$ cat config.mk
export PLATFORM = ihp-sg13g2
export DESIGN_NAME = alu_sequencer
export DESIGN_NICKNAME = d
export VERILOG_FILES = /design/src/rtl/alu_sequencer_pkg.sv /design/src/rtl/alu_sequencer_alu.sv /design/src/rtl/alu_sequencer.sv
export SDC_FILE = /design/constraint.sdc
export NUM_CORES = 1
export LEC_CHECK = 0
export ABC_CLOCK_PERIOD_IN_PS = 2900
export BUFFER_PORTS_ARGS = -buffer_cell sg13g2_buf_4
export CORE_MARGIN = 25
export CORE_UTILIZATION = 35
export DETAILED_ROUTE_END_ITERATION = 7
export PLACE_DENSITY = 0.56
export REMOVE_ABC_BUFFERS = 1
export SYNTH_ARGS = -nofsm -noshare
export SYNTH_HDL_FRONTEND = slang
export SYNTH_HIERARCHICAL = 1
export SYNTH_SLANG_ARGS = --single-unit
$ cat constraint.sdc
create_clock -name clk -period 2.9 [get_ports clk]
set_input_delay 0.29 -clock clk [delete_from_list [all_inputs] [get_ports clk]]
set_output_delay 0.29 -clock clk [all_outputs]
set_load 0.02 [all_outputs]
$ cat src/rtl/alu_sequencer_pkg.sv
// Shared types and constants for the two-pass 8/16-bit ALU sequencer.
// Op encoding is {k,i,j,c_in}: k selects logic (1) or arithmetic (0).
package alu_sequencer_pkg;

    localparam int BYTE_W = 8;

    typedef enum logic [1:0] {
        IDLE = 2'd0,
        LO   = 2'd1,
        HI   = 2'd2,
        DONE = 2'd3
    } state_t;

    localparam logic [3:0] OP_ADD = 4'b0100;
    localparam logic [3:0] OP_SUB = 4'b0111;
    localparam logic [3:0] OP_AND = 4'b1110;
    localparam logic [3:0] OP_OR  = 4'b1010;
    localparam logic [3:0] OP_XOR = 4'b1000;

endpackage

$ cat src/rtl/alu_sequencer_alu.sv
// Combinational 8-bit ALU: arithmetic is (i ? a : 0) + (j ? ~b : b) + c_in;
// logic ops select on {i,j}. Logic ops report carry and overflow as zero.
module alu_sequencer_alu
    import alu_sequencer_pkg::*;
(
    input  logic [3:0]        op,
    input  logic [BYTE_W-1:0] a,
    input  logic [BYTE_W-1:0] b,
    output logic [BYTE_W-1:0] r,
    output logic              co,
    output logic              ov
);

    logic [BYTE_W-1:0] x;
    logic [BYTE_W-1:0] y;
    logic [BYTE_W:0]   sum;

    // NOTE: every output of a combinational block gets a default first so no latch is inferred.
    always_comb begin
        x   = op[2] ? a : '0;
        y   = op[1] ? ~b : b;
        sum = {1'b0, x} + {1'b0, y} + {{BYTE_W{1'b0}}, op[0]};
        r   = sum[BYTE_W-1:0];
        co  = sum[BYTE_W];
        ov  = (x[BYTE_W-1] == y[BYTE_W-1]) && (sum[BYTE_W-1] != x[BYTE_W-1]);
        if (op[3]) begin
            co = 1'b0;
            ov = 1'b0;
            case (op[2:1])
                2'b11:   r = a & b;
                2'b01:   r = a | b;
                2'b00:   r = a ^ b;
                default: r = ~(a ^ b);
            endcase
        end
    end

endmodule

$ cat src/rtl/alu_sequencer.sv
// Request/response sequencer that runs 8-bit or 16-bit ALU operations
// through one shared 8-bit ALU, low byte first, carry chained between passes.
module alu_sequencer
    import alu_sequencer_pkg::*;
#(
    parameter int WIDE_EN = 1
) (
    input  logic        clk,
    input  logic        rst,
    input  logic        req_valid,
    output logic        req_ready,
    input  logic [3:0]  op,
    input  logic        wide,
    input  logic [15:0] a,
    input  logic [15:0] b,
    output logic        rsp_valid,
    input  logic        rsp_ready,
    output logic [15:0] r,
    output logic        c,
    output logic        z,
    output logic        v,
    output logic        n
);

    state_t      state;
    state_t      state_next;
    logic [3:0]  op_q;
    logic        wide_q;
    logic [15:0] a_q;
    logic [15:0] b_q;
    logic        carry_q;
    logic        wide_pass;

    logic [3:0]        alu_op;
    logic [BYTE_W-1:0] alu_a;
    logic [BYTE_W-1:0] alu_b;
    logic [BYTE_W-1:0] alu_r;
    logic              alu_co;
    logic              alu_ov;

    assign wide_pass = (WIDE_EN != 0) && wide_q;
    assign req_ready = (state == IDLE);
    assign rsp_valid = (state == DONE);

    alu_sequencer_alu u_alu (
        .op (alu_op),
        .a  (alu_a),
        .b  (alu_b),
        .r  (alu_r),
        .co (alu_co),
        .ov (alu_ov)
    );

    always_comb begin
        state_next = state;
        alu_op     = op_q;
        alu_a      = a_q[7:0];
        alu_b      = b_q[7:0];
        case (state)
            IDLE: if (req_valid) state_next = LO;
            LO:   state_next = wide_pass ? HI : DONE;
            HI: begin
                alu_a      = a_q[15:8];
                alu_b      = b_q[15:8];
                // Logic ops keep their own c_in bit; arithmetic chains the low-pass carry.
                alu_op     = {op_q[3:1], op_q[3] ? op_q[0] : carry_q};
                state_next = DONE;
            end
            DONE: if (rsp_ready) state_next = IDLE;
            default: state_next = IDLE;
        endcase
    end

    // NOTE: sequential state uses non-blocking assignments so every register samples pre-edge values.
    always_ff @(posedge clk or posedge rst) begin
        if (rst) state <= IDLE;
        else     state <= state_next;
    end

    always_ff @(posedge clk or posedge rst) begin
        if (rst) begin
            op_q    <= '0;
            wide_q  <= 1'b0;
            a_q     <= '0;
            b_q     <= '0;
            carry_q <= 1'b0;
            r       <= '0;
            c       <= 1'b0;
            z       <= 1'b0;
            v       <= 1'b0;
            n       <= 1'b0;
        end else begin
            case (state)
                IDLE: if (req_valid) begin
                    op_q   <= op;
                    wide_q <= wide;
                    a_q    <= a;
                    b_q    <= b;
                end
                LO: begin
                    r       <= {8'h00, alu_r};
                    carry_q <= alu_co;
                    if (!wide_pass) begin
                        c <= alu_co;
                        v <= alu_ov;
                        z <= (alu_r == '0);
                        n <= alu_r[BYTE_W-1];
                    end
                end
                HI: begin
                    r[15:8] <= alu_r;
                    c       <= alu_co;
                    v       <= alu_ov;
                    z       <= (alu_r == '0) && (r[7:0] == 8'h00);
                    n       <= alu_r[BYTE_W-1];
                end
                default: ;
            endcase
        end
    end

endmodule

---- Word level (Yosys, flattened, before mapping) ----
Index checks and enable logic that the tools add are counted.
storage, ports and cells
  register bits ........................... 60
  output and inout bits ................... 22
  word-level logic and storage cells ...... 62
operators by class
  $add $sub $neg .......................... 2
  equality and inequality tests ........... 10
  mux-type cells .......................... 23
  bitwise operators ....................... 5
  reduce and logical (&&, ||, !) cells .... 10
operator list
  cell                                            number
  two-way mux 8 bit                               5
  one-hot mux 8 bit (3 select lines)              1
  zero test 8 bit                                 2
  inverter 8 bit                                  2
  one-hot mux 8 bit (2 select lines)              1
  adder 8 x 8 -> 9 bit                            1
  adder 9 x 1 -> 9 bit                            1
  two-way mux 1 bit                               9
  bitwise AND 8 bit                               1
  OR 8 bit                                        1
  one-hot mux 1 bit (2 select lines)              4
  one-hot mux 2 bit (4 select lines)              1
  XOR 8 bit                                       1
  == test 2 bit (second input constant)           3
  AND reduction 2 bit                             3
  == test 2 x 1 -> 1 bit (second input constant)  2
  zero test 2 bit                                 2
  two-way mux 2 bit                               2
  != test 2 bit (second input constant)           2
  logical AND 1 bit                               2
  != test 2 x 1 -> 1 bit (second input constant)  1
  nonzero test 2 bit                              1
  == test 1 bit                                   1
  != test 1 bit                                   1

---- Depth between registers and ports, before layout ----
Gate-level depths: netlist of run 1.
  depth after elaboration ................. 11
  mapped depth ............................ 20
  depth with buffers taken out ............ 17

---- Cells and area by module ----
The synthesis of run 1 kept the hierarchy.
modules (own cells, without submodules)
  module             times used  cells each  area an instance (um2)  sequential area each (um2)
  alu_sequencer      1           191         4762.8                  2939.3
  alu_sequencer_alu  1           313         3243.7                  0.0

---- Worst setup path before layout of run 1 ----
No wires, ideal clock.
  kind .................................... register -> register
  from .................................... register state[1]
  to ...................................... register z
  library setup time ...................... 118 ps
  data arrival time ....................... 2505 ps
  path slack .............................. 277 ps
  stages on the path, launching flop included .. 20
  clock period less this slack ............ 2623 ps
  cell sequence ........................... dfrbpq_1 > nor2b_1 > buf_2 > buf_2 > mux2_1 > buf_8 > nor2b_1 > o21ai_1 > a221oi_1 > a221oi_1 > a221oi_1 > nand2_1 > nand2_1 > mux2_1 > a221oi_1 > o21ai_1 > nor4_1 > nand2_1 > nor2_1 > mux2_1
between the ends
  elaborated cells on any way between the ends .. 23
RTL lines
  element                                                 RTL line                                    RTL
  start, declared                                         alu_sequencer.sv:25                         state_t state;
  start signal, assigned                                  alu_sequencer.sv:77                         else state <= state_next;
  == test 2 bit (*)                                       alu_sequencer.sv:59                         case (state)
  two-way mux 8 bit (*)                                   alu_sequencer.sv:59
  net alu_a[2]                                            alu_sequencer.sv:35                         logic [BYTE_W-1:0] alu_a;
  two-way mux 8 bit (*)                                   alu_sequencer_alu.sv:20                     x = op[2] ? a : '0;
  adder 8 x 8 -> 9 bit (*)                                alu_sequencer_alu.sv:22                     sum = {1'b0, x} + {1'b0, y} + {{BYTE_W{1'b0}}, op[0]};
  adder 9 x 1 -> 9 bit (*)                                alu_sequencer_alu.sv:22
  two-way mux 8 bit (*)                                   alu_sequencer_alu.sv:26                     if (op[3]) begin
  net alu_r[6]                                            alu_sequencer.sv:37                         logic [BYTE_W-1:0] alu_r;
  zero test 8 bit (*)                                     alu_sequencer.sv:106, alu_sequencer.sv:114
  two-way mux 1 bit or logical AND 1 bit (tied branches)  alu_sequencer.sv:103, alu_sequencer.sv:114
  one-hot mux 1 bit (2 select lines) (*)                  alu_sequencer.sv:93                         case (state)
  end signal, assigned                                    alu_sequencer.sv:106                        z <= (alu_r == '0);
  end signal, assigned                                    alu_sequencer.sv:114                        z <= (alu_r == '0) && (r[7:0] == 8'h00);
  end, declared                                           alu_sequencer.sv:20                         output logic z,
The timed path passes the listed nets; every way through them passes the cells marked *. The select of a mux whose other input is x is not followed.
A chain may end at the register's enable or synchronous reset.

---- Final worst setup path of run 1 ----
  from .................................... register state[1]
  to ...................................... register z
between the ends
  longest elaborated chain between the ends .. 10
  elaborated cells on any way between the ends .. 23
RTL lines
  element                                                 RTL line                                    RTL
  == test 2 bit (*)                                       alu_sequencer.sv:59
  two-way mux 8 bit (*)                                   alu_sequencer.sv:59
  net alu_b[1]                                            alu_sequencer.sv:36                         logic [BYTE_W-1:0] alu_b;
  inverter 8 bit                                          alu_sequencer_alu.sv:21                     y = op[1] ? ~b : b;
  two-way mux 8 bit (*)                                   alu_sequencer_alu.sv:21
  adder 8 x 8 -> 9 bit (*)                                alu_sequencer_alu.sv:22
  adder 9 x 1 -> 9 bit (*)                                alu_sequencer_alu.sv:22
  two-way mux 8 bit (*)                                   alu_sequencer_alu.sv:26
  net alu_r[3]                                            alu_sequencer.sv:37
  zero test 8 bit (*)                                     alu_sequencer.sv:106, alu_sequencer.sv:114
  two-way mux 1 bit or logical AND 1 bit (tied branches)  alu_sequencer.sv:103, alu_sequencer.sv:114
  one-hot mux 1 bit (2 select lines) (*)                  alu_sequencer.sv:93
Marks and branches as above.

==> impl_metrics.xml, run 1 <==
<?xml version="1.0" encoding="UTF-8"?>
<metrics>
  <group name="logic_synthesis">
    <metric name="synthSimpleGateAreaFrac" unit="">0.1929</metric>
    <metric name="yosysWarnings" unit="">4</metric>
    <metric name="post_synth.cell_area_avg" unit="µm²">15.89</metric>
    <metric name="muxShareOfSynthArea" unit="">0.1722</metric>
    <metric name="synth_xor_area_frac" unit="">0.04170</metric>
    <metric name="postSynthCellCount" unit="">504</metric>
    <metric name="synth_seq_cells" unit="">60</metric>
    <metric name="yosys-top-cells-area" unit="">sg13g2_dfrbpq_1 37%, sg13g2_mux2_1 17%, sg13g2_a21oi_1 4.6%</metric>
    <metric name="synth_compound_gate_area_share" unit="">0.1497</metric>
    <metric name="synth_comb_area_leader" unit="">simple AND/OR/NAND/NOR gates</metric>
    <metric name="yosys.area.top_type" unit="">sg13g2_dfrbpq_1</metric>
    <metric name="seq_area_frac_synth" unit="">0.3671</metric>
    <metric name="synth_area" unit="µm²">8007</metric>
    <metric name="synth.lib_cells_used.distinct" unit="">36</metric>
    <metric name="synth_largest_type_area_fraction" unit="">0.3671</metric>
  </group>
  <group name="route">
    <metric name="detail-route-antenna-nets" unit="">0</metric>
    <metric name="wl_metal4" unit="µm">548</metric>
    <metric name="vias_per_cell" unit="">6.367</metric>
    <metric name="via_count" unit="">4062</metric>
    <metric name="dr.first_iter.drc_count" unit="">201</metric>
    <metric name="wl_per_cell" unit="µm">27.85</metric>
    <metric name="drc" unit="">0</metric>
    <metric name="wl_metal2" unit="µm">9278</metric>
    <metric name="metal3WireLength" unit="µm">7938</metric>
    <metric name="drt_pre_antenna_iters" unit="">4</metric>
    <metric name="total_length_of_routed_wires" unit="µm">17770</metric>
  </group>
  <group name="run">
    <metric name="max_cap_violations" unit="">0</metric>
  </group>
  <group name="timing">
    <metric name="timing.final.hold_violations" unit="">0</metric>
    <metric name="clock.fmax" unit="MHz">369.7</metric>
    <metric name="tightest_slew" unit="ps">333.5</metric>
    <metric name="time_the_final_worst_path_needs_with_i_o_delays_and_setup" unit="ps">2705</metric>
    <metric name="post-route-period-util" unit="">0.9327</metric>
    <metric name="setup-violations-final" unit="">0</metric>
    <metric name="number_of_max_fanout_violations_in_the_final_report" unit="">1</metric>
    <metric name="max_slew_margin" unit="">0.8670</metric>
    <metric name="fin_worst_skew" unit="ps">5.664</metric>
    <metric name="drv_slew" unit="">0</metric>
  </group>
  <group name="worst_setup_path">
    <metric name="worst-path-max-fanout" unit="">8</metric>
    <metric name="critical_path.endpoint" unit="">z</metric>
    <metric name="reg2regPathDepth" unit="">21</metric>
    <metric name="capture_point_of_the_worst_reg_to_reg_path" unit="">z</metric>
    <metric name="worst-endpoint-arrival" unit="ps">2880</metric>
    <metric name="worst_reg2reg_setup_slack" unit="ps">200</metric>
    <metric name="r2r_start" unit="">state[1]</metric>
    <metric name="cp-end-kind" unit="">flop</metric>
    <metric name="crit_path_start_kind" unit="">flop</metric>
    <metric name="required" unit="ps">3080</metric>
    <metric name="worstSetupStartpoint" unit="">state[1]</metric>
    <metric name="crit_type" unit="">reg2reg</metric>
  </group>
  <group name="final_layout">
    <metric name="multi_input_comb_area" unit="µm²">4476</metric>
    <metric name="layout_commonest_cell" unit="">sg13g2_buf_1</metric>
    <metric name="num_antenna_cells" unit="">0</metric>
    <metric name="layout-drive-gt1-share" unit="">0.1708</metric>
    <metric name="flow.area_growth_from_synthesis" unit="%">23.18</metric>
    <metric name="design.final.nets" unit="">677</metric>
    <metric name="final_cell_utilization_of_the_core" unit="">0.4439</metric>
    <metric name="leading_cell_types_in_the_layout_fill_and_taps_excluded" unit="">79 x sg13g2_buf_1, 75 x sg13g2_mux2_1, 62 x sg13g2_buf_4, 60 x sg13g2_dfrbpq_1, 42 x sg13g2_nand2_1</metric>
    <metric name="seqCellArea" unit="µm²">2939</metric>
    <metric name="num-fill-cells" unit="">1366</metric>
  </group>
  <group name="place">
    <metric name="io_buffer_count" unit="">62</metric>
    <metric name="gpl.final_weighted_congestion" unit="">0.4894</metric>
    <metric name="detailed_place_hpwl" unit="µm">14150</metric>
  </group>
  <group name="global_routing">
    <metric name="grt_remaining_overflow" unit="">0</metric>
    <metric name="global_route_wire_length_before_repair" unit="µm">27590</metric>
    <metric name="vias_in_the_first_global_route" unit="">4184</metric>
    <metric name="antenna_violations_before_repair" unit="">0</metric>
    <metric name="grt_max_degree" unit="">17</metric>
    <metric name="globalRouteTotalUtil" unit="">0.06020</metric>
  </group>
  <group name="die">
    <metric name="coreArea" unit="µm²">22220</metric>
    <metric name="core.rowCount" unit="">39</metric>
    <metric name="initial_utilization" unit="">0.3604</metric>
    <metric name="fp.dieW" unit="µm">201.3</metric>
    <metric name="fp.dieArea" unit="µm²">40500</metric>
    <metric name="height_of_the_die" unit="µm">201.3</metric>
    <metric name="taps" unit="">0</metric>
    <metric name="io-pin-count" unit="">63</metric>
  </group>
  <group name="cts">
    <metric name="cts.reportedPaths.clkPinSlew" unit="ps">30</metric>
    <metric name="tritoncts.num_buffers" unit="">17</metric>
    <metric name="post_cts_hold_buffer_count" unit="">0</metric>
    <metric name="htreeDepth" unit="">4</metric>
    <metric name="cts-root-to-sink-buffers" unit="">2</metric>
    <metric name="cts_tree" unit="">built</metric>
    <metric name="insertion_delay" unit="ps">300</metric>
    <metric name="number_of_clock_sinks_seen_by_cts" unit="">60</metric>
    <metric name="cts_root_buf" unit="">sg13g2_buf_8</metric>
  </group>
  <group name="min_path">
    <metric name="hold_path_depth" unit="">3</metric>
    <metric name="hold_path.class" unit="">in2reg</metric>
  </group>
  <group name="status">
    <metric name="outcome" unit="">finished, violations left</metric>
    <metric name="violations" unit="">max-fanout violations</metric>
  </group>
</metrics>
metrics by stage:
| step | hold WS (ps) | std cells | setup TNS (ps) | setup WS [ps] | cell area, µm² |
|---|---|---|---|---|---|
| 2_1_floorplan | 299.0 | 465 | -4139 | -553.4 | 7484 |
| 3_3_place_gp | 286.1 | 601 | 0 | 193.1 | 8947 |
| 3_5_place_dp | 291.7 | 601 | 0 | 86.46 | 8947 |
| 4_1_cts | 165.2 | 622 | 0 | 87.18 | 9718 |
| 5_1_grt | 152.5 | 638 | -71.82 | -45.55 | 9863 |
| 6_report | 175.9 | 638 | 0 | 195.3 | 9863 |
cell type report:
| type | count | share of cell area |
|---|---|---|
| flip-flops and latches | 60 | 0.2980 |
| multi-input cells | 389 | 0.4538 |
| clock buffers | 17 | 0.07597 |
| clock inverters | 4 | 0.002208 |
| repair buffers | 152 | 0.1610 |
| inverters | 16 | 0.009014 |
synth_stat cells (all sizes together):
master,instances
nand2,43
nor2,33
nor2b,20
and3,2
a21oi,41
o21ai,40
xnor2,17
or3,2
nor4,5
or2,9
buf,39
a21o,9
a221oi,15
a22oi,12
or4,1
nand4,3
and4,2
nor3,17
nand3,13
xor2,6
mux2,76
inv,16
nand2b,8
nand3b,6
dfrbpq,60
and2,9
repair_timing:
item,in CTS,in global routing
setup buffers,0,16
gates resized for setup,0,7
hold endpoints to repair,0,0
setup endpoints to repair,0,9
state kept, by name (all words and copies together) (netlist names):
name,flops
state,2
carry_q,1
wide_pass,1
n,1
b_q,16
c,1
v,1
r,16
a_q,16
z,1
op_q,4
logic make-up (layout without fill, tap and decap cells):
logic type / count (synthesis) / count (layout)
buf+inv: 55 / 189
compound gates: 117 / 117
mux: 76 / 76
flops: 60 / 60
simple gates: 173 / 173
xor+xnor: 23 / 23
per-layer routing:
metal,vias to the layer above,track usage,part of all wire
Metal1,2101,-,-
Metal2,1862,0.1475,0.52
Metal3,99,0.09804,0.45
Metal4,0,0.0005527,0.031
Metal5,-,0,0
worst max-delay path, stage by stage, from the launching register on:
cell and delay, ps:
sg13g2_dfrbpq_1 190, sg13g2_nor2b_2 150, sg13g2_buf_8 110, sg13g2_mux2_2 220, sg13g2_or2_2 150, sg13g2_o21ai_1 120, sg13g2_a221oi_1 140, sg13g2_buf_1 100
sg13g2_buf_2 80, sg13g2_buf_1 70, sg13g2_o21ai_1 120, sg13g2_nand2_2 100, sg13g2_xnor2_1 120, sg13g2_mux2_1 150, sg13g2_o21ai_1 60, sg13g2_a22oi_1 110
sg13g2_o21ai_1 150, sg13g2_buf_1 110, sg13g2_nor4_2 90, sg13g2_nand2_1 70, sg13g2_nor2_1 70, sg13g2_mux2_1 90
how the worst min path moves through the flow:
stage / start / endpoint / slack [ps]
after floorplan: a_q[0] / a_q[0] / 300
after global placement: r[9] / r[9] / 290
after detailed placement: r[9] / r[9] / 290
after CTS: req_valid / state[0] / 170
after global routing: a[1] / a_q[1] / 150
final: req_valid / state[0] / 180
Power of run 1 is left out: the tool's default activity adds up to more than one toggle a clock period on the data nets, which glitch-free logic cannot reach.
==> run 2, diff against run 1 <==
- PLACE_DENSITY: 0.56 -> unset
- PLACE_DENSITY_LB_ADDON: unset -> 0.15
==> impl_metrics.xml, run 2 (same netlist as run 1, synthesis figures left out) <==
<?xml version="1.0" encoding="UTF-8"?>
<metrics>
  <group name="worst_setup_path">
    <metric name="cp-end-kind" unit="">flop</metric>
    <metric name="worst_reg2reg_setup_slack" unit="ps">170</metric>
    <metric name="critical_path.endpoint" unit="">z</metric>
    <metric name="crit_path_max_delay_family" unit="">compound AO/OA/AOI/OAI gates</metric>
    <metric name="worst-path-max-fanout" unit="">8</metric>
    <metric name="required" unit="ps">3070</metric>
    <metric name="r2r_start" unit="">state[1]</metric>
    <metric name="worst-endpoint-arrival" unit="ps">2900</metric>
    <metric name="worstSetupStartpoint" unit="">state[1]</metric>
    <metric name="crit_path_start_kind" unit="">flop</metric>
    <metric name="cell_by_cell_listing_of_the_critical_path" unit="">nor2b_1, buf_8, mux2_2, buf_2, xor2_1, o21ai_1, a221oi_1, nor3_2, a221oi_1, nand2_1, nand2_1, mux2_1, a221oi_1, o21ai_1, nor4_2, nand2_1, nor2_1, mux2_1</metric>
    <metric name="slowest_stage" unit="">sg13g2_a221oi_1</metric>
    <metric name="path_buf_inv" unit="">2</metric>
    <metric name="reg2regPathDepth" unit="">18</metric>
    <metric name="timing.critical_path.depth" unit="">18</metric>
    <metric name="capture_point_of_the_worst_reg_to_reg_path" unit="">z</metric>
    <metric name="crit_type" unit="">reg2reg</metric>
    <metric name="cpPeakStageDelay" unit="ps">250</metric>
  </group>
  <group name="route">
    <metric name="detail-route-antenna-nets" unit="">0</metric>
    <metric name="via_count" unit="">3981</metric>
    <metric name="drc" unit="">0</metric>
    <metric name="vias_per_cell" unit="">6.319</metric>
    <metric name="dr.first_iter.drc_count" unit="">156</metric>
    <metric name="drt_pre_antenna_iters" unit="">4</metric>
    <metric name="total_length_of_routed_wires" unit="µm">17440</metric>
    <metric name="wl_per_cell" unit="µm">27.69</metric>
  </group>
  <group name="global_routing">
    <metric name="vias_in_the_first_global_route" unit="">4231</metric>
    <metric name="antenna_violations_before_repair" unit="">0</metric>
    <metric name="global_route_wire_length_before_repair" unit="µm">27910</metric>
    <metric name="grt_max_degree" unit="">17</metric>
    <metric name="grt_remaining_overflow" unit="">0</metric>
    <metric name="globalRouteTotalUtil" unit="">0.06027</metric>
  </group>
  <group name="min_path">
    <metric name="hold_path.class" unit="">in2reg</metric>
  </group>
  <group name="timing">
    <metric name="drv_slew" unit="">0</metric>
    <metric name="clock.fmax" unit="MHz">366.8</metric>
    <metric name="number_of_max_fanout_violations_in_the_final_report" unit="">1</metric>
    <metric name="tightest_slew" unit="ps">358.9</metric>
    <metric name="setup_ws" unit="ps">173.6</metric>
    <metric name="timing.final.hold_violations" unit="">0</metric>
    <metric name="max_slew_margin" unit="">0.8569</metric>
    <metric name="timing.hold.ws" unit="ps">187.2</metric>
    <metric name="fin_worst_skew" unit="ps">6.141</metric>
    <metric name="time_the_final_worst_path_needs_with_i_o_delays_and_setup" unit="ps">2726</metric>
    <metric name="setup-violations-final" unit="">0</metric>
    <metric name="grt_setup_unrepaired" unit="">false</metric>
    <metric name="post-route-period-util" unit="">0.9402</metric>
  </group>
  <group name="final_layout">
    <metric name="layout-drive-gt1-share" unit="">0.1762</metric>
    <metric name="flow.area_growth_from_synthesis" unit="%">22.68</metric>
    <metric name="final_design_area_no_fill" unit="µm²">9823</metric>
    <metric name="layout_commonest_cell" unit="">sg13g2_mux2_1</metric>
    <metric name="leading_cell_types_in_the_layout_fill_and_taps_excluded" unit="">73 x sg13g2_mux2_1, 72 x sg13g2_buf_1, 63 x sg13g2_buf_4, 60 x sg13g2_dfrbpq_1, 43 x sg13g2_nand2_1</metric>
    <metric name="design.final.nets" unit="">669</metric>
    <metric name="final_cell_utilization_of_the_core" unit="">0.4421</metric>
    <metric name="num_antenna_cells" unit="">0</metric>
    <metric name="largestRegisters" unit="">a_q x16, b_q x16, r x16</metric>
  </group>
  <group name="cts">
    <metric name="cts-root-to-sink-buffers" unit="">2</metric>
    <metric name="htreeDepth" unit="">4</metric>
    <metric name="cts_tree" unit="">built</metric>
    <metric name="cts_root_buf" unit="">sg13g2_buf_8</metric>
    <metric name="post_cts_hold_buffer_count" unit="">0</metric>
    <metric name="insertion_delay" unit="ps">290</metric>
    <metric name="number_of_clock_sinks_seen_by_cts" unit="">60</metric>
    <metric name="cts.reportedPaths.clkPinSlew" unit="ps">30</metric>
    <metric name="tritoncts.num_buffers" unit="">17</metric>
  </group>
  <group name="die">
    <metric name="fp.dieW" unit="µm">201.3</metric>
    <metric name="coreArea" unit="µm²">22220</metric>
    <metric name="initial_utilization" unit="">0.3604</metric>
    <metric name="height_of_the_die" unit="µm">201.3</metric>
    <metric name="io-pin-count" unit="">63</metric>
    <metric name="core.rowCount" unit="">39</metric>
    <metric name="fp.dieArea" unit="µm²">40500</metric>
    <metric name="taps" unit="">0</metric>
  </group>
  <group name="place">
    <metric name="detailed_place_hpwl" unit="µm">14060</metric>
    <metric name="gpl.final_weighted_congestion" unit="">0.5024</metric>
    <metric name="io_buffer_count" unit="">62</metric>
    <metric name="dpl_worst_slack" unit="ps">178.7</metric>
    <metric name="placed_cell_area" unit="µm²">8950</metric>
  </group>
  <group name="run">
    <metric name="max_cap_violations" unit="">0</metric>
  </group>
  <group name="status">
    <metric name="violations" unit="">max-fanout violations</metric>
    <metric name="outcome" unit="">finished, violations left</metric>
  </group>
</metrics>
run 2: changes by cell type in the layout (fill, tap and decap cells not counted), moves of 2 or more:
cell,before,now
sg13g2_buf_1,79,72
sg13g2_buf_2,10,8
sg13g2_mux2_2,1,3
sg13g2_mux2_1,75,73
run 2: per-stage QoR:
| step | setup TNS [ps] | cells |
|---|---|---|
| after floorplan | -4139 | 465 |
| final | 0 | 630 |
| after detailed placement | 0 | 602 |
| after global placement | 0 | 602 |
| after global routing | 0 | 630 |
| after CTS | 0 | 623 |
run 2: final cells by class:
cell class                 count  area [µm²]
clock buffer                  17       749.3
clock inverter                 4       21.77
fill                        1344       12400
inverter                      16       90.72
multi-input combinational    389        4489
sequential                    60        2939
timing repair buffer         144        1533
run 2: routing by layer:
metal   share of wire  wire [µm]  GRT usage
Metal2           0.52       9046     0.1443
Metal3           0.46       8111     0.1012
Metal4          0.016        286          0
Metal5              0          0          0
run 2: worst min-delay path by stage:
| stage | startpoint | slack, ps | depth (start not counted) | endpoint |
|---|---|---|---|---|
| floorplan | a_q[0] | 300 | 1 | a_q[0] |
| global route | b[15] | 160 | 2 | b_q[15] |
| CTS | a[15] | 160 | 2 | a_q[15] |
| global placement | r[12] | 290 | 2 | r[12] |
| finish | a[15] | 190 | 2 | a_q[15] |
| detailed placement | r[10] | 290 | 2 | r[10] |
run 2: repair_timing:
| action | in CTS | in global routing |
|---|---|---|
| setup buffers | 0 | 7 |
| gates resized for setup | 0 | 11 |
| setup endpoints to repair | 0 | 3 |
Power of run 2 is left out for the same reason.
==> run 3, diff against run 2 <==
- PLACE_DENSITY: unset -> 0.64
- PLACE_DENSITY_LB_ADDON: 0.15 -> unset
==> impl_metrics.xml, run 3 (same netlist as run 1, synthesis figures left out) <==
<?xml version="1.0" encoding="UTF-8"?>
<metrics>
  <group name="status">
    <metric name="outcome" unit="">finished, violations left</metric>
    <metric name="violations" unit="">max-fanout violations</metric>
  </group>
  <group name="worst_setup_path">
    <metric name="worst_reg2reg_setup_slack" unit="ps">210</metric>
    <metric name="cpPeakStageDelay" unit="ps">280</metric>
    <metric name="worstSetupStartpoint" unit="">state[0]</metric>
    <metric name="worst-path-max-fanout" unit="">5</metric>
    <metric name="slowest_stage" unit="">sg13g2_a221oi_1</metric>
    <metric name="critical_path.endpoint" unit="">z</metric>
    <metric name="crit_type" unit="">reg2reg</metric>
    <metric name="worst-endpoint-arrival" unit="ps">2880</metric>
    <metric name="cell_by_cell_listing_of_the_critical_path" unit="">nand2b_1, nor2_1, mux2_1, nand3_1, and2_1, a221oi_1, buf_2, nor3_2, a221oi_1, nand2_1, nand2_1, mux2_1, a221oi_1, o21ai_1, nor4_1, nand2_1, nor2_1, mux2_1</metric>
    <metric name="cp-end-kind" unit="">flop</metric>
    <metric name="r2r_start" unit="">state[0]</metric>
    <metric name="required" unit="ps">3080</metric>
    <metric name="capture_point_of_the_worst_reg_to_reg_path" unit="">z</metric>
    <metric name="crit_path_start_kind" unit="">flop</metric>
    <metric name="reg2regPathDepth" unit="">18</metric>
  </group>
  <group name="final_layout">
    <metric name="num-fill-cells" unit="">1332</metric>
    <metric name="layout-drive-gt1-share" unit="">0.1764</metric>
    <metric name="largestRegisters" unit="">a_q x16, b_q x16, r x16</metric>
    <metric name="layout_commonest_cell" unit="">sg13g2_mux2_1</metric>
    <metric name="flow.area_growth_from_synthesis" unit="%">21.60</metric>
    <metric name="final_cells" unit="">618</metric>
    <metric name="leading_cell_types_in_the_layout_fill_and_taps_excluded" unit="">73 x sg13g2_mux2_1, 62 x sg13g2_buf_4, 62 x sg13g2_buf_1, 60 x sg13g2_dfrbpq_1, 42 x sg13g2_nand2_1</metric>
    <metric name="multi_input_comb_area" unit="µm²">4485</metric>
    <metric name="seqCellArea" unit="µm²">2939</metric>
    <metric name="num_antenna_cells" unit="">0</metric>
    <metric name="design.final.nets" unit="">657</metric>
  </group>
  <group name="route">
    <metric name="metal3WireLength" unit="µm">7086</metric>
    <metric name="wl_per_cell" unit="µm">27.32</metric>
    <metric name="wl_metal2" unit="µm">9140</metric>
    <metric name="detail-route-antenna-nets" unit="">0</metric>
    <metric name="total_length_of_routed_wires" unit="µm">16890</metric>
    <metric name="vias_per_cell" unit="">6.411</metric>
    <metric name="dr.first_iter.drc_count" unit="">212</metric>
    <metric name="via_count" unit="">3962</metric>
    <metric name="wl_metal4" unit="µm">658</metric>
    <metric name="drt_pre_antenna_iters" unit="">4</metric>
    <metric name="drc" unit="">0</metric>
  </group>
  <group name="timing">
    <metric name="post-route-period-util" unit="">0.9288</metric>
    <metric name="max_slew_margin" unit="">0.8745</metric>
    <metric name="tightest_slew" unit="ps">314.7</metric>
    <metric name="setup-violations-final" unit="">0</metric>
    <metric name="number_of_max_fanout_violations_in_the_final_report" unit="">1</metric>
    <metric name="fin_worst_skew" unit="ps">9.733</metric>
    <metric name="timing.final.hold_violations" unit="">0</metric>
    <metric name="time_the_final_worst_path_needs_with_i_o_delays_and_setup" unit="ps">2694</metric>
    <metric name="clock.fmax" unit="MHz">371.3</metric>
    <metric name="drv_slew" unit="">0</metric>
  </group>
  <group name="run">
    <metric name="max_cap_violations" unit="">0</metric>
  </group>
  <group name="die">
    <metric name="fp.dieW" unit="µm">201.3</metric>
    <metric name="initial_utilization" unit="">0.3604</metric>
    <metric name="io-pin-count" unit="">63</metric>
    <metric name="core.rowCount" unit="">39</metric>
    <metric name="fp.dieArea" unit="µm²">40500</metric>
    <metric name="taps" unit="">0</metric>
    <metric name="coreArea" unit="µm²">22220</metric>
    <metric name="height_of_the_die" unit="µm">201.3</metric>
  </group>
  <group name="global_routing">
    <metric name="global_route_wire_length_before_repair" unit="µm">26010</metric>
    <metric name="globalRouteTotalUtil" unit="">0.05647</metric>
    <metric name="grt_max_degree" unit="">17</metric>
    <metric name="grt_remaining_overflow" unit="">0</metric>
    <metric name="vias_in_the_first_global_route" unit="">3971</metric>
    <metric name="antenna_violations_before_repair" unit="">0</metric>
  </group>
  <group name="cts">
    <metric name="cts_root_buf" unit="">sg13g2_buf_8</metric>
    <metric name="insertion_delay" unit="ps">300</metric>
    <metric name="cts_tree" unit="">built</metric>
    <metric name="number_of_clock_sinks_seen_by_cts" unit="">60</metric>
    <metric name="cts.reportedPaths.clkPinSlew" unit="ps">30</metric>
    <metric name="htreeDepth" unit="">4</metric>
    <metric name="post_cts_hold_buffer_count" unit="">0</metric>
    <metric name="cts-root-to-sink-buffers" unit="">2</metric>
    <metric name="tritoncts.num_buffers" unit="">17</metric>
  </group>
  <group name="place">
    <metric name="placed_cells" unit="">591</metric>
    <metric name="gpl.final_weighted_congestion" unit="">0.4850</metric>
    <metric name="detailed_place_hpwl" unit="µm">13600</metric>
    <metric name="io_buffer_count" unit="">62</metric>
  </group>
  <group name="min_path">
    <metric name="hold_path.class" unit="">in2reg</metric>
  </group>
</metrics>
run 3: layout make-up:
cell class                      count  share of cell area
Timing Repair Buffer              132              0.1491
Clock inverter                      4            0.002236
Sequential cell                    60              0.3019
Inverter                           16            0.009132
Multi-Input combinational cell    389              0.4607
Clock buffer                       17             0.07697
run 3: layer usage:
layer | track usage | vias up | share of wire
Metal1 | - | 2052 | -
Metal2 | 0.1468 | 1825 | 0.54
Metal4 | 0 | 0 | 0.039
Metal5 | 0 | - | 0
Metal3 | 0.08575 | 85 | 0.42
run 3: worst min-delay path by stage:
stage,to,startpoint,slack [ps],cells after the start
after floorplan,a_q[0],a_q[0],300,1
after global placement,r[8],r[8],290,2
after detailed placement,r[14],r[14],290,2
after CTS,state[0],req_valid,170,3
after global routing,state[0],req_valid,140,3
final,state[0],req_valid,180,3
run 3: stage by stage:
stage	utilization	hold WS (ps)	setup TNS (ps)	instance area [µm²]	setup slack, ps
2_1_floorplan	-	299.0	-4139	7484	-553.4
3_3_place_gp	0.3997	289.3	0	8881	91.34
3_5_place_dp	0.3997	290.6	0	8881	82.33
4_1_cts	0.4344	167.4	0	9653	67.30
5_1_grt	0.4382	141.0	-6.077	9736	-6.077
6_report	0.4382	180.5	0	9736	206.5
run 3: worst max-delay path, delay by kind of cell, from the launching register on:
kind / cells / cell delay, ps
flops: 1 / 190
compound gates: 4 / 650
mux: 3 / 420
buf+inv: 1 / 120
simple gates: 10 / 1180
run 3: repair_timing:
item / 4_1_cts / 5_1_grt
setup buffers: 0 / 6
hold endpoints to repair: 0 / 0
gates resized for setup: 0 / 10
endpoints found under the setup margin: 0 / 9
Power of run 3 is left out for the same reason.
